### src/rtl/apb2axi_pkg.sv
// Shared types for the ACLK-side completion builder.
// Latency: n/a (types, constants and one helper only).
// Backpressure: n/a.
package apb2axi_pkg;

  localparam int TAG_W = 4;

  localparam logic [1:0] RESP_OKAY   = 2'b00;
  localparam logic [1:0] RESP_EXOKAY = 2'b01;
  localparam logic [1:0] RESP_SLVERR = 2'b10;
  localparam logic [1:0] RESP_DECERR = 2'b11;

  typedef struct packed {
    logic [TAG_W-1:0] tag;
    logic             is_write;
    logic             error;
    logic [1:0]       resp;
    logic [7:0]       num_beats;   // AXI LEN encoding: beats-1
  } completion_entry_t;

  localparam int COMPLETION_W = $bits(completion_entry_t);

  typedef struct packed {
    logic              vld;
    completion_entry_t entry;
  } cpl_slot_t;

  typedef enum logic {
    GNT_WR = 1'b0,
    GNT_RD = 1'b1
  } grant_e;

  // The AXI resp encoding is ordered by severity, so a numeric max is the worst.
  function automatic logic [1:0] resp_max(input logic [1:0] a, input logic [1:0] b);
    return (a > b) ? a : b;
  endfunction

endpackage

### src/rtl/apb2axi_cpl_arb.sv
// Two-slot round-robin arbiter between the write and read completion slots.
// Latency: combinational grant; rr pointer updates on the push edge.
// Backpressure: a slot drains only when i_push_ready is high while it is granted.
// Ports: i_clk/i_rst_n; i_wr_vld/i_rd_vld slot occupancy; i_push_ready from the CQ;
//        o_push_valid toward the CQ; o_grant_rd selects the read slot;
//        o_wr_drain/o_rd_drain pulse when the corresponding slot is pushed.
module apb2axi_cpl_arb
  import apb2axi_pkg::*;
(
  input  logic i_clk,
  input  logic i_rst_n,
  input  logic i_wr_vld,
  input  logic i_rd_vld,
  input  logic i_push_ready,
  output logic o_push_valid,
  output logic o_grant_rd,
  output logic o_wr_drain,
  output logic o_rd_drain
);

  grant_e r_rr;
  logic   w_fire;

  assign o_push_valid = i_wr_vld | i_rd_vld;
  // A lone valid slot always wins; the pointer only decides real contention.
  assign o_grant_rd   = i_rd_vld & (!i_wr_vld | (r_rr == GNT_RD));
  assign w_fire       = o_push_valid & i_push_ready;
  assign o_wr_drain   = w_fire & !o_grant_rd;
  assign o_rd_drain   = w_fire & o_grant_rd;

  // The pointer moves away from the winner of a contested push, so
  // successive collisions alternate their winner.
  always_ff @(posedge i_clk or negedge i_rst_n) begin
    if (!i_rst_n) begin
      r_rr <= GNT_WR;
    end else if (w_fire & i_wr_vld & i_rd_vld) begin
      r_rr <= o_grant_rd ? GNT_WR : GNT_RD;
    end
  end

endmodule

### src/rtl/apb2axi_completion_builder.sv
// Builds one completion entry per finished AXI write (B) or read (last R) and pushes it to the CQ.
// Latency: B or last-R handshake at cycle N gives cq_push_valid at N+1 when the CQ is not blocked.
// Backpressure: bready/rready drop while their slot is full and cannot drain; nothing is dropped.
// Ports: aclk/aresetn; aw_issue_* records AWLEN per tag; bvalid/bready/bid/bresp write responses;
//        rvalid/rready/rid/rresp/rlast read beats (monitored); cq_push_valid/data/ready CQ write side.
module apb2axi_completion_builder
  import apb2axi_pkg::*;
#(
  parameter int TAG_W_P    = TAG_W,
  parameter int CPL_W_P    = COMPLETION_W,
  parameter int NUM_TAGS_P = 2**TAG_W_P
) (
  input  logic               aclk,
  input  logic               aresetn,
  input  logic               aw_issue_valid,
  input  logic [TAG_W_P-1:0] aw_issue_tag,
  input  logic [7:0]         aw_issue_len,
  input  logic               bvalid,
  output logic               bready,
  input  logic [TAG_W_P-1:0] bid,
  input  logic [1:0]         bresp,
  input  logic               rvalid,
  output logic               rready,
  input  logic [TAG_W_P-1:0] rid,
  input  logic [1:0]         rresp,
  input  logic               rlast,
  output logic               cq_push_valid,
  output logic [CPL_W_P-1:0] cq_push_data,
  input  logic               cq_push_ready
);

  logic [7:0] r_wlen  [NUM_TAGS_P];
  logic [7:0] r_cnt   [NUM_TAGS_P];
  logic [1:0] r_worst [NUM_TAGS_P];

  cpl_slot_t r_wr_slot;
  cpl_slot_t r_rd_slot;
  // Holds bready/rready low through reset and the first cycle after release.
  logic      r_run;

  logic              w_push_valid;
  logic              w_grant_rd;
  logic              w_wr_drain;
  logic              w_rd_drain;
  logic              w_b_fire;
  logic              w_r_fire;
  logic [1:0]        w_rd_resp;
  completion_entry_t w_b_entry;
  completion_entry_t w_r_entry;
  completion_entry_t w_push_entry;

  apb2axi_cpl_arb u_arb (
    .i_clk        (aclk),
    .i_rst_n      (aresetn),
    .i_wr_vld     (r_wr_slot.vld),
    .i_rd_vld     (r_rd_slot.vld),
    .i_push_ready (cq_push_ready),
    .o_push_valid (w_push_valid),
    .o_grant_rd   (w_grant_rd),
    .o_wr_drain   (w_wr_drain),
    .o_rd_drain   (w_rd_drain)
  );

  // A slot may be refilled in the same cycle it drains.
  assign bready   = r_run & (!r_wr_slot.vld | w_wr_drain);
  assign rready   = r_run & (!r_rd_slot.vld | w_rd_drain);
  assign w_b_fire = bvalid & bready;
  assign w_r_fire = rvalid & rready;

  assign w_rd_resp = resp_max(r_worst[rid], rresp);

  always_comb begin
    w_b_entry           = '0;
    w_b_entry.tag       = TAG_W'(bid);
    w_b_entry.is_write  = 1'b1;
    w_b_entry.resp      = bresp;
    w_b_entry.error     = bresp[1];
    w_b_entry.num_beats = r_wlen[bid];   // pre-edge value even if AW rewrites this tag now

    w_r_entry           = '0;
    w_r_entry.tag       = TAG_W'(rid);
    w_r_entry.is_write  = 1'b0;
    w_r_entry.resp      = w_rd_resp;
    w_r_entry.error     = w_rd_resp[1];
    w_r_entry.num_beats = r_cnt[rid];    // beats seen before rlast == beats-1
  end

  assign w_push_entry  = w_grant_rd ? r_rd_slot.entry : r_wr_slot.entry;
  assign cq_push_valid = w_push_valid;
  assign cq_push_data  = CPL_W_P'(w_push_entry);

  always_ff @(posedge aclk or negedge aresetn) begin
    if (!aresetn) begin
      for (int i = 0; i < NUM_TAGS_P; i++) begin
        r_wlen[i]  <= '0;
        r_cnt[i]   <= '0;
        r_worst[i] <= RESP_OKAY;
      end
    end else begin
      if (aw_issue_valid) begin
        r_wlen[aw_issue_tag] <= aw_issue_len;
      end
      if (w_r_fire) begin
        if (rlast) begin
          r_cnt[rid]   <= '0;
          r_worst[rid] <= RESP_OKAY;
        end else begin
          r_cnt[rid]   <= r_cnt[rid] + 8'd1;
          r_worst[rid] <= w_rd_resp;
        end
      end
    end
  end

  always_ff @(posedge aclk or negedge aresetn) begin
    if (!aresetn) begin
      r_run     <= 1'b0;
      r_wr_slot <= '0;
      r_rd_slot <= '0;
    end else begin
      r_run <= 1'b1;
      if (w_b_fire) begin
        r_wr_slot.vld   <= 1'b1;
        r_wr_slot.entry <= w_b_entry;
      end else if (w_wr_drain) begin
        r_wr_slot <= '0;
      end
      if (w_r_fire & rlast) begin
        r_rd_slot.vld   <= 1'b1;
        r_rd_slot.entry <= w_r_entry;
      end else if (w_rd_drain) begin
        r_rd_slot <= '0;
      end
    end
  end

endmodule

### config.mk
export PLATFORM = asap7
export DESIGN_NAME = apb2axi_completion_builder
export DESIGN_NICKNAME = d
export VERILOG_FILES = /design/src/rtl/apb2axi_pkg.sv /design/src/rtl/apb2axi_cpl_arb.sv /design/src/rtl/apb2axi_completion_builder.sv
export SDC_FILE = /design/constraint.sdc
export NUM_CORES = 1
export LEC_CHECK = 0
export ABC_AREA = 0
export BUFFER_PORTS_ARGS = -buffer_cell BUFx2_ASAP7_75t_R
export CAP_MARGIN = 40
export CORE_AREA = 1 1 22.7 22.9
export CORNER = WC
export DETAILED_ROUTE_END_ITERATION = 8
export DIE_AREA = 0 0 23.7 23.9
export PLACE_DENSITY_LB_ADDON = 0.25
export SETUP_SLACK_MARGIN = 5.0
export SYNTH_ARGS = -nofsm -noshare
export SYNTH_HDL_FRONTEND = slang
export SYNTH_HIERARCHICAL = 1
export SYNTH_MINIMUM_KEEP_SIZE = 0
export SYNTH_SLANG_ARGS = --single-unit
### constraint.sdc
# times in ps, capacitances in fF
create_clock -name aclk -period 1650 [get_ports aclk]
set_input_delay 330 -clock aclk [delete_from_list [all_inputs] [get_ports aclk]]
set_output_delay 330 -clock aclk [all_outputs]
set_load 2 [all_outputs]
==> results of run 1 <==
state kept, by name, summed over array words and instances (netlist names):
name and flops:
u_arb/r_rr 1, r_run 1, r_rd_slot 15, r_cnt 128, r_wr_slot 15, r_wlen 128
r_worst 32
layer usage:
metal	GRT usage (%)	share of wire, %
M2	26.01	33
M3	26.69	55
M4	1.607	9.8
M5	1.129	1.6
M6	0	0
M7	0	0
power breakdown:
group	switching (mW)	internal, mW	total (mW)
sequential	0.0409	0.241	0.282
clock	0.0623	0.0656	0.128
combinational	0.0959	0.103	0.201
worst max-delay path: cells and delay by family:
| kind | cells | cell delay [ps] |
|---|---|---|
| buffers and inverters | 3 | 317 |
| AO/OA/AOI/OAI | 2 | 115 |
| XOR/XNOR | 1 | 128 |
| AND/OR/NAND/NOR | 3 | 132 |
stage by stage:
stage | utilization (%) | area [um2] | total power [mW]
after floorplan | - | 270.2 | 0.4562
after global placement | 56.84 | 265.9 | 0.4812
after detailed placement | 56.84 | 265.9 | 0.4845
after CTS | 58.35 | 272.9 | 0.6112
after global routing | 58.35 | 272.9 | 0.6303
final | 58.35 | 272.9 | 0.6109
kinds of logic after synthesis:
logic type	count (synthesis)	share of synthesized area (%)
compound gates	516	22.70
xor+xnor	4	0.2560
buf+inv	379	9.057
flops	320	47.33
other cells	2	0.03414
simple gates	590	20.62
Yosys cell counts (6+ instances only):
library cell / number
AND2x2: 74
AND3x1: 45
AND4x1: 21
AO21x1: 113
AO221x1: 9
AO22x1: 7
AO22x2: 9
AO32x1: 32
BUFx2: 136
BUFx3: 13
BUFx6f: 10
DFFASRHQNx1: 320
INVx1: 208
NAND2x1: 249
NAND3x1: 6
NOR2x1: 91
OA211x2: 153
OA21x2: 102
OA33x2: 10
OAI21x1: 16
OAI22x1: 64
OR2x2: 7
OR3x1: 83
final timing paths:
kind                                           start                        end  slack [ps]
max in group asynchronous                    aresetn      r_cnt[75]$_DFFE_PN0P_        1155
min reg2reg                   r_cnt[105]$_DFFE_PN0P_     r_cnt[105]$_DFFE_PN0P_          83
max reg2reg                r_wr_slot[16]$_DFFE_PN0P_  r_rd_slot[10]$_DFFE_PN0P_         840
min                           r_cnt[105]$_DFFE_PN0P_     r_cnt[105]$_DFFE_PN0P_          83
min in group asynchronous                    aresetn      r_cnt[45]$_DFFE_PN0P_         213
max                                           rid[0]       r_cnt[4]$_DFFE_PN0P_         680
layout make-up:
type                            count  area (um2)
Clock buffer                       27       6.576
Clock inverter                      6      0.4957
Fill cell                        2360       194.8
Inverter                          212       9.346
Multi-Input combinational cell   1110       111.7
Sequential cell                   320       121.3
Tap cell                          160       4.666
Tie cell                          321       14.04
Timing Repair Buffer               61       4.841
==> impl_metrics.tcl, run 1 <==
set metrics [dict create \
    die_w_um 23.70 \
    start_kind "primary input" \
    slew_headroom_pct 7.885 \
    postRouteAntennaNets 0 \
    yosys-top-cells-area "DFFASRHQNx1 47%, NAND2x1 8.5%, OA211x2 7.0%" \
    start_util_pct 54.79 \
    critical-path-max-stage-delay_ps 144 \
    fin_hold_ws_ps 83.24 \
    numCtsBuffers 19 \
    avgSynthCellArea_um2 0.1415 \
    pre_cts_slack_ps 568.8 \
    drive_gt1_share_pct 22.70 \
    yosysWarnings 33 \
    drt_iter0_drc 561 \
    worstSkewPairLatency_ps 128 \
    clock-sinks 320 \
    clk_path_buf_depth 3 \
    required_ps 1731 \
    grt_first_pass_wirelength_um 8425 \
    synth_top_area_share_pct 47.33 \
    nets 2076 \
    die_y_um 23.90 \
    synth_top_cell_by_area "DFFASRHQNx1" \
    leakage_nw 2331 \
    rr_worst_depth 11 \
    cts_hold_buf 0 \
    drc 0 \
    crit_path_top_delay_cell "BUFx5" \
    rsz0062_at_grt "false" \
    clock.fmax_mhz 1031 \
    grt_overflow 0 \
    dr_wl_m4_um 537 \
    routedLengthm2_um 1817 \
    wl_m3_um 3024 \
    setup_viol 0 \
    final_cell_mix "321 x TIEHIx1, 320 x DFFASRHQNx1, 249 x NAND2x1, 207 x INVx1, 153 x OA211x2" \
    track_usage_pct 11.48 \
    worstSetupEndpointType "flop" \
    place.detailed.hpwl_um 3597 \
    placed_cells 2184 \
    stdcell_count 2217 \
    finClkSkew_ps 12.64 \
    cts.htree.levels 1 \
    wirelength_um 5468 \
    cts_setup_buffers 0 \
    ys_types 37 \
    clockRootBuffer "BUFx8" \
    timing.final.ws_setup_ps 680.1 \
    cts_resized 0 \
    worstSetupPathType "in -> reg" \
    drv_cap 0 \
    ios 50 \
    vias 17494 \
    wl_per_cell_um 2.466 \
    synth_seq_cells 320 \
    area_growth_pct 6.503 \
    power_per_cell_area_mw_per_mm2 2238 \
    die_area_um2 566.4 \
    routabilityCongestion 0.5735 \
    port_buffers 49 \
    crit_fanout 101 \
    finalCritPeriodShare_pct 58.78 \
    final_common_cell "TIEHIx1" \
    hold_depth 1 \
    diodes 0 \
    grt_pass1_vias 15408 \
    syn_area_um2 256.3 \
    hold_class "reg -> reg" \
    status "complete, no violations" \
    cts_tree "done" \
    worstMarginPinSlew_ps 294.8 \
    num_rows 80 \
    finalHoldViolCount 0 \
    slew_viol_final 0 \
    first_pass_iters 6 \
    worst_ep_arrival_time_ps 1050 \
    synthCells 1811 \
    synth-async-reset-ratio_pct 100.0 \
    via_per_inst 7.891 \
    crit_chain "BUFx6f -> BUFx5 -> OA211x2 -> OR3x1 -> AND3x1 -> AND4x1 -> BUFx2 -> XNOR2x2 -> OAI22x1" \
    min_period_ps 969.9 \
    coreArea_um2 467.7 \
    setup_tns_ps 0 \
    cts.clk_slew.worst_paths_ps 22 \
    ir_drop_mv 1.357 \
    synth-seq-area-share_pct 47.33 \
    synth_top_flop_cell "DFFASRHQNx1" \
    grt_max_degree 102 \
]
Power figures use the tool's default switching activity.
==> run 2, diff against run 1 <==
--- a/config.mk
+++ b/config.mk
@@ -5,13 +5,13 @@
 export SDC_FILE = /design/constraint.sdc
 export NUM_CORES = 1
 export LEC_CHECK = 0
-export ABC_AREA = 0
+export ABC_AREA = 1
 export BUFFER_PORTS_ARGS = -buffer_cell BUFx2_ASAP7_75t_R
 export CAP_MARGIN = 40
-export CORE_AREA = 1 1 22.7 22.9
+export CORE_AREA = 1 1 22.8 23
 export CORNER = WC
 export DETAILED_ROUTE_END_ITERATION = 8
-export DIE_AREA = 0 0 23.7 23.9
+export DIE_AREA = 0 0 23.8 24
 export PLACE_DENSITY_LB_ADDON = 0.25
 export SETUP_SLACK_MARGIN = 5.0
 export SYNTH_ARGS = -nofsm -noshare
==> constraint.sdc (replaced) <==
# times in ps, capacitances in fF
create_clock -name aclk -period 950 [get_ports aclk]
set_input_delay 190 -clock aclk [delete_from_list [all_inputs] [get_ports aclk]]
set_output_delay 190 -clock aclk [all_outputs]
set_load 2 [all_outputs]
==> impl_metrics.tcl, run 2 <==
set metrics [dict create \
    status "complete, no violations" \
    port_buffers 49 \
    start_util_pct 53.92 \
    numCtsBuffers 19 \
    start_kind "flop" \
    synthCells 1772 \
    vias 17358 \
    finalCritPeriodShare_pct 81.20 \
    routabilityCongestion 0.5893 \
    clock.fmax_mhz 1296 \
    yosysWarnings 33 \
    die_y_um 24 \
    wl_per_cell_um 2.508 \
    yosys-top-cells-area "DFFASRHQNx1 47%, NOR2x1 8.0%, AO21x1 7.7%" \
    synth_commonest_cells "320 x DFFASRHQNx1, 235 x NOR2x1, 225 x AO21x1" \
    drt_iter0_drc 545 \
    coreArea_um2 475.9 \
    synth-seq-area-share_pct 47.27 \
    rsz0062_at_grt "false" \
    ys_types 35 \
    ios 50 \
    setup_tns_ps 0 \
    grt-busiest-layer "M2" \
    rr_endpoint "r_cnt[40]$_DFFE_PN0P_" \
    clk_path_buf_depth 3 \
    syn_area_um2 256.6 \
    first_pass_iters 4 \
    cts.clk_slew.worst_paths_ps 27 \
    min_period_ps 771.4 \
    reg2reg_setup_slack_ps 212 \
    grt_overflow 0 \
    avgSynthCellArea_um2 0.1448 \
    hold_class "in -> async" \
    drv_cap 0 \
    ir_drop_mv 3.090 \
    m4_usage_pct 2.394 \
    clock-sinks 320 \
    clockRootBuffer "BUFx8" \
    postRouteAntennaNets 0 \
    track_usage_pct 11.67 \
    grt_first_pass_wirelength_um 8601 \
    wirelength_um 5573 \
    worstSetupPathType "reg -> out" \
    worstSkewPairLatency_ps 134 \
    required_ps 760 \
    diodes 0 \
    final_common_cell "TIEHIx1" \
    worstSetupEndpointType "output pin" \
    synth_seq_cells 320 \
    cts.htree.levels 1 \
    worstMarginPinSlew_ps 268.2 \
    worst_ep_arrival_time_ps 581 \
    grt_pass1_vias 15143 \
    die_area_um2 571.2 \
    total_power_mw 1.146 \
    m3_usage_pct 23.31 \
    timing.rr.start "r_rd_slot[16]$_DFFE_PN0P_" \
    cts_resized 0 \
    cts_hold_buf 0 \
    setup_viol 0 \
    synth_top_cell_by_area "DFFASRHQNx1" \
    stdcell_count 2222 \
    grt_max_degree 84 \
    power_per_cell_area_mw_per_mm2 4140 \
    num_rows 81 \
    yosysMostFrequentCell "DFFASRHQNx1" \
    finClkSkew_ps 14.67 \
    nets 2078 \
    cts_tree "done" \
    slew_viol_final 0 \
    area_growth_pct 7.868 \
    synth_top_flop_cell "DFFASRHQNx1" \
    final_cell_mix "321 x TIEHIx1, 320 x DFFASRHQNx1, 235 x NOR2x1, 225 x AO21x1, 163 x INVx1" \
    finalHoldViolCount 0 \
    global_route.usage.m2_pct 30.34 \
    die_w_um 23.80 \
    via_per_inst 7.812 \
    leakage_nw 2304 \
    synth-async-reset-ratio_pct 100.0 \
    rr_worst_depth 11 \
    largestRegisters "r_cnt x128, r_wlen x128, r_worst x32" \
    slew_headroom_pct 16.19 \
    place.detailed.hpwl_um 3868 \
    drive_gt1_share_pct 12.82 \
    synth_top_area_share_pct 47.27 \
    cts_setup_buffers 0 \
    drc 0 \
    placed_cells 2188 \
    fin_hold_ws_ps 66.96 \
    crit_fanout 30 \
]
-- run 2: cell count changes after synthesis, sizes merged, moves of 51 or more --
| cell | before | now |
|---|---|---|
| AND2 | 74 | 23 |
| AO21 | 114 | 225 |
| AOI21 | 0 | 111 |
| NAND2 | 251 | 154 |
| NOR2 | 94 | 244 |
| OA211 | 153 | 13 |
| OAI21 | 16 | 92 |
-- run 2: how the worst max path moves through the flow --
stage	from	to
finish	r_rd_slot[16]$_DFFE_PN0P_	cq_push_data[5]
global route	r_rd_slot[16]$_DFFE_PN0P_	cq_push_data[0]
CTS	r_rd_slot[16]$_DFFE_PN0P_	cq_push_data[0]
detailed placement	rid[0]	r_cnt[111]$_DFFE_PN0P_
global placement	rid[0]	r_cnt[111]$_DFFE_PN0P_
floorplan	rid[1]	r_cnt[54]$_DFFE_PN0P_
-- run 2: kinds of logic after synthesis --
logic type             synth area share (%)
buffers and inverters                 8.067
other                               0.03409
and+or+nand+nor                       17.47
AOI/OAI and AO/OA                     27.16
DFF                                   47.27
-- run 2: area by class of cell --
| class | instances | area, um2 |
|---|---|---|
| timing repair buffer | 77 | 6.153 |
| inverter | 174 | 7.902 |
| sequential | 320 | 121.3 |
| fill | 2402 | 199.1 |
| tie | 321 | 14.04 |
| clock buffer | 27 | 7.130 |
| clock inverter | 7 | 1.035 |
| tap | 162 | 4.724 |
| multi-input combinational | 1134 | 114.5 |
-- run 2: metrics by stage --
stage	utilization, %	setup WS (ps)	instance area, um2
after floorplan	-	320.1	270.6
after global placement	56.45	126.4	268.7
after detailed placement	56.45	122.0	268.7
after CTS	58.17	179.2	276.8
after global routing	58.17	151.9	276.8
final	58.17	178.6	276.8
-- run 2: power breakdown --
part           switching, mW  leakage, nW  internal [mW]
combinational          0.206         1330          0.168
sequential            0.0722          810          0.455
clock                  0.115          167          0.128
-- run 2: metal layers --
layer  up-vias  wire length (um)
M6           0                 0
M5           2                77
M1        6097                 -
M3        1253              2744
M7           -                 0
M4          76               735
M2        9930              2015
-- run 2: worst max-delay path: stages, from the launching register on --
cell and delay, ps:
DFFASRHQNx1 109, INVx1 46, INVx3 23, AOI21x1 26
BUFx2 114, NOR2x1 42, AO21x1 42, BUFx2 36
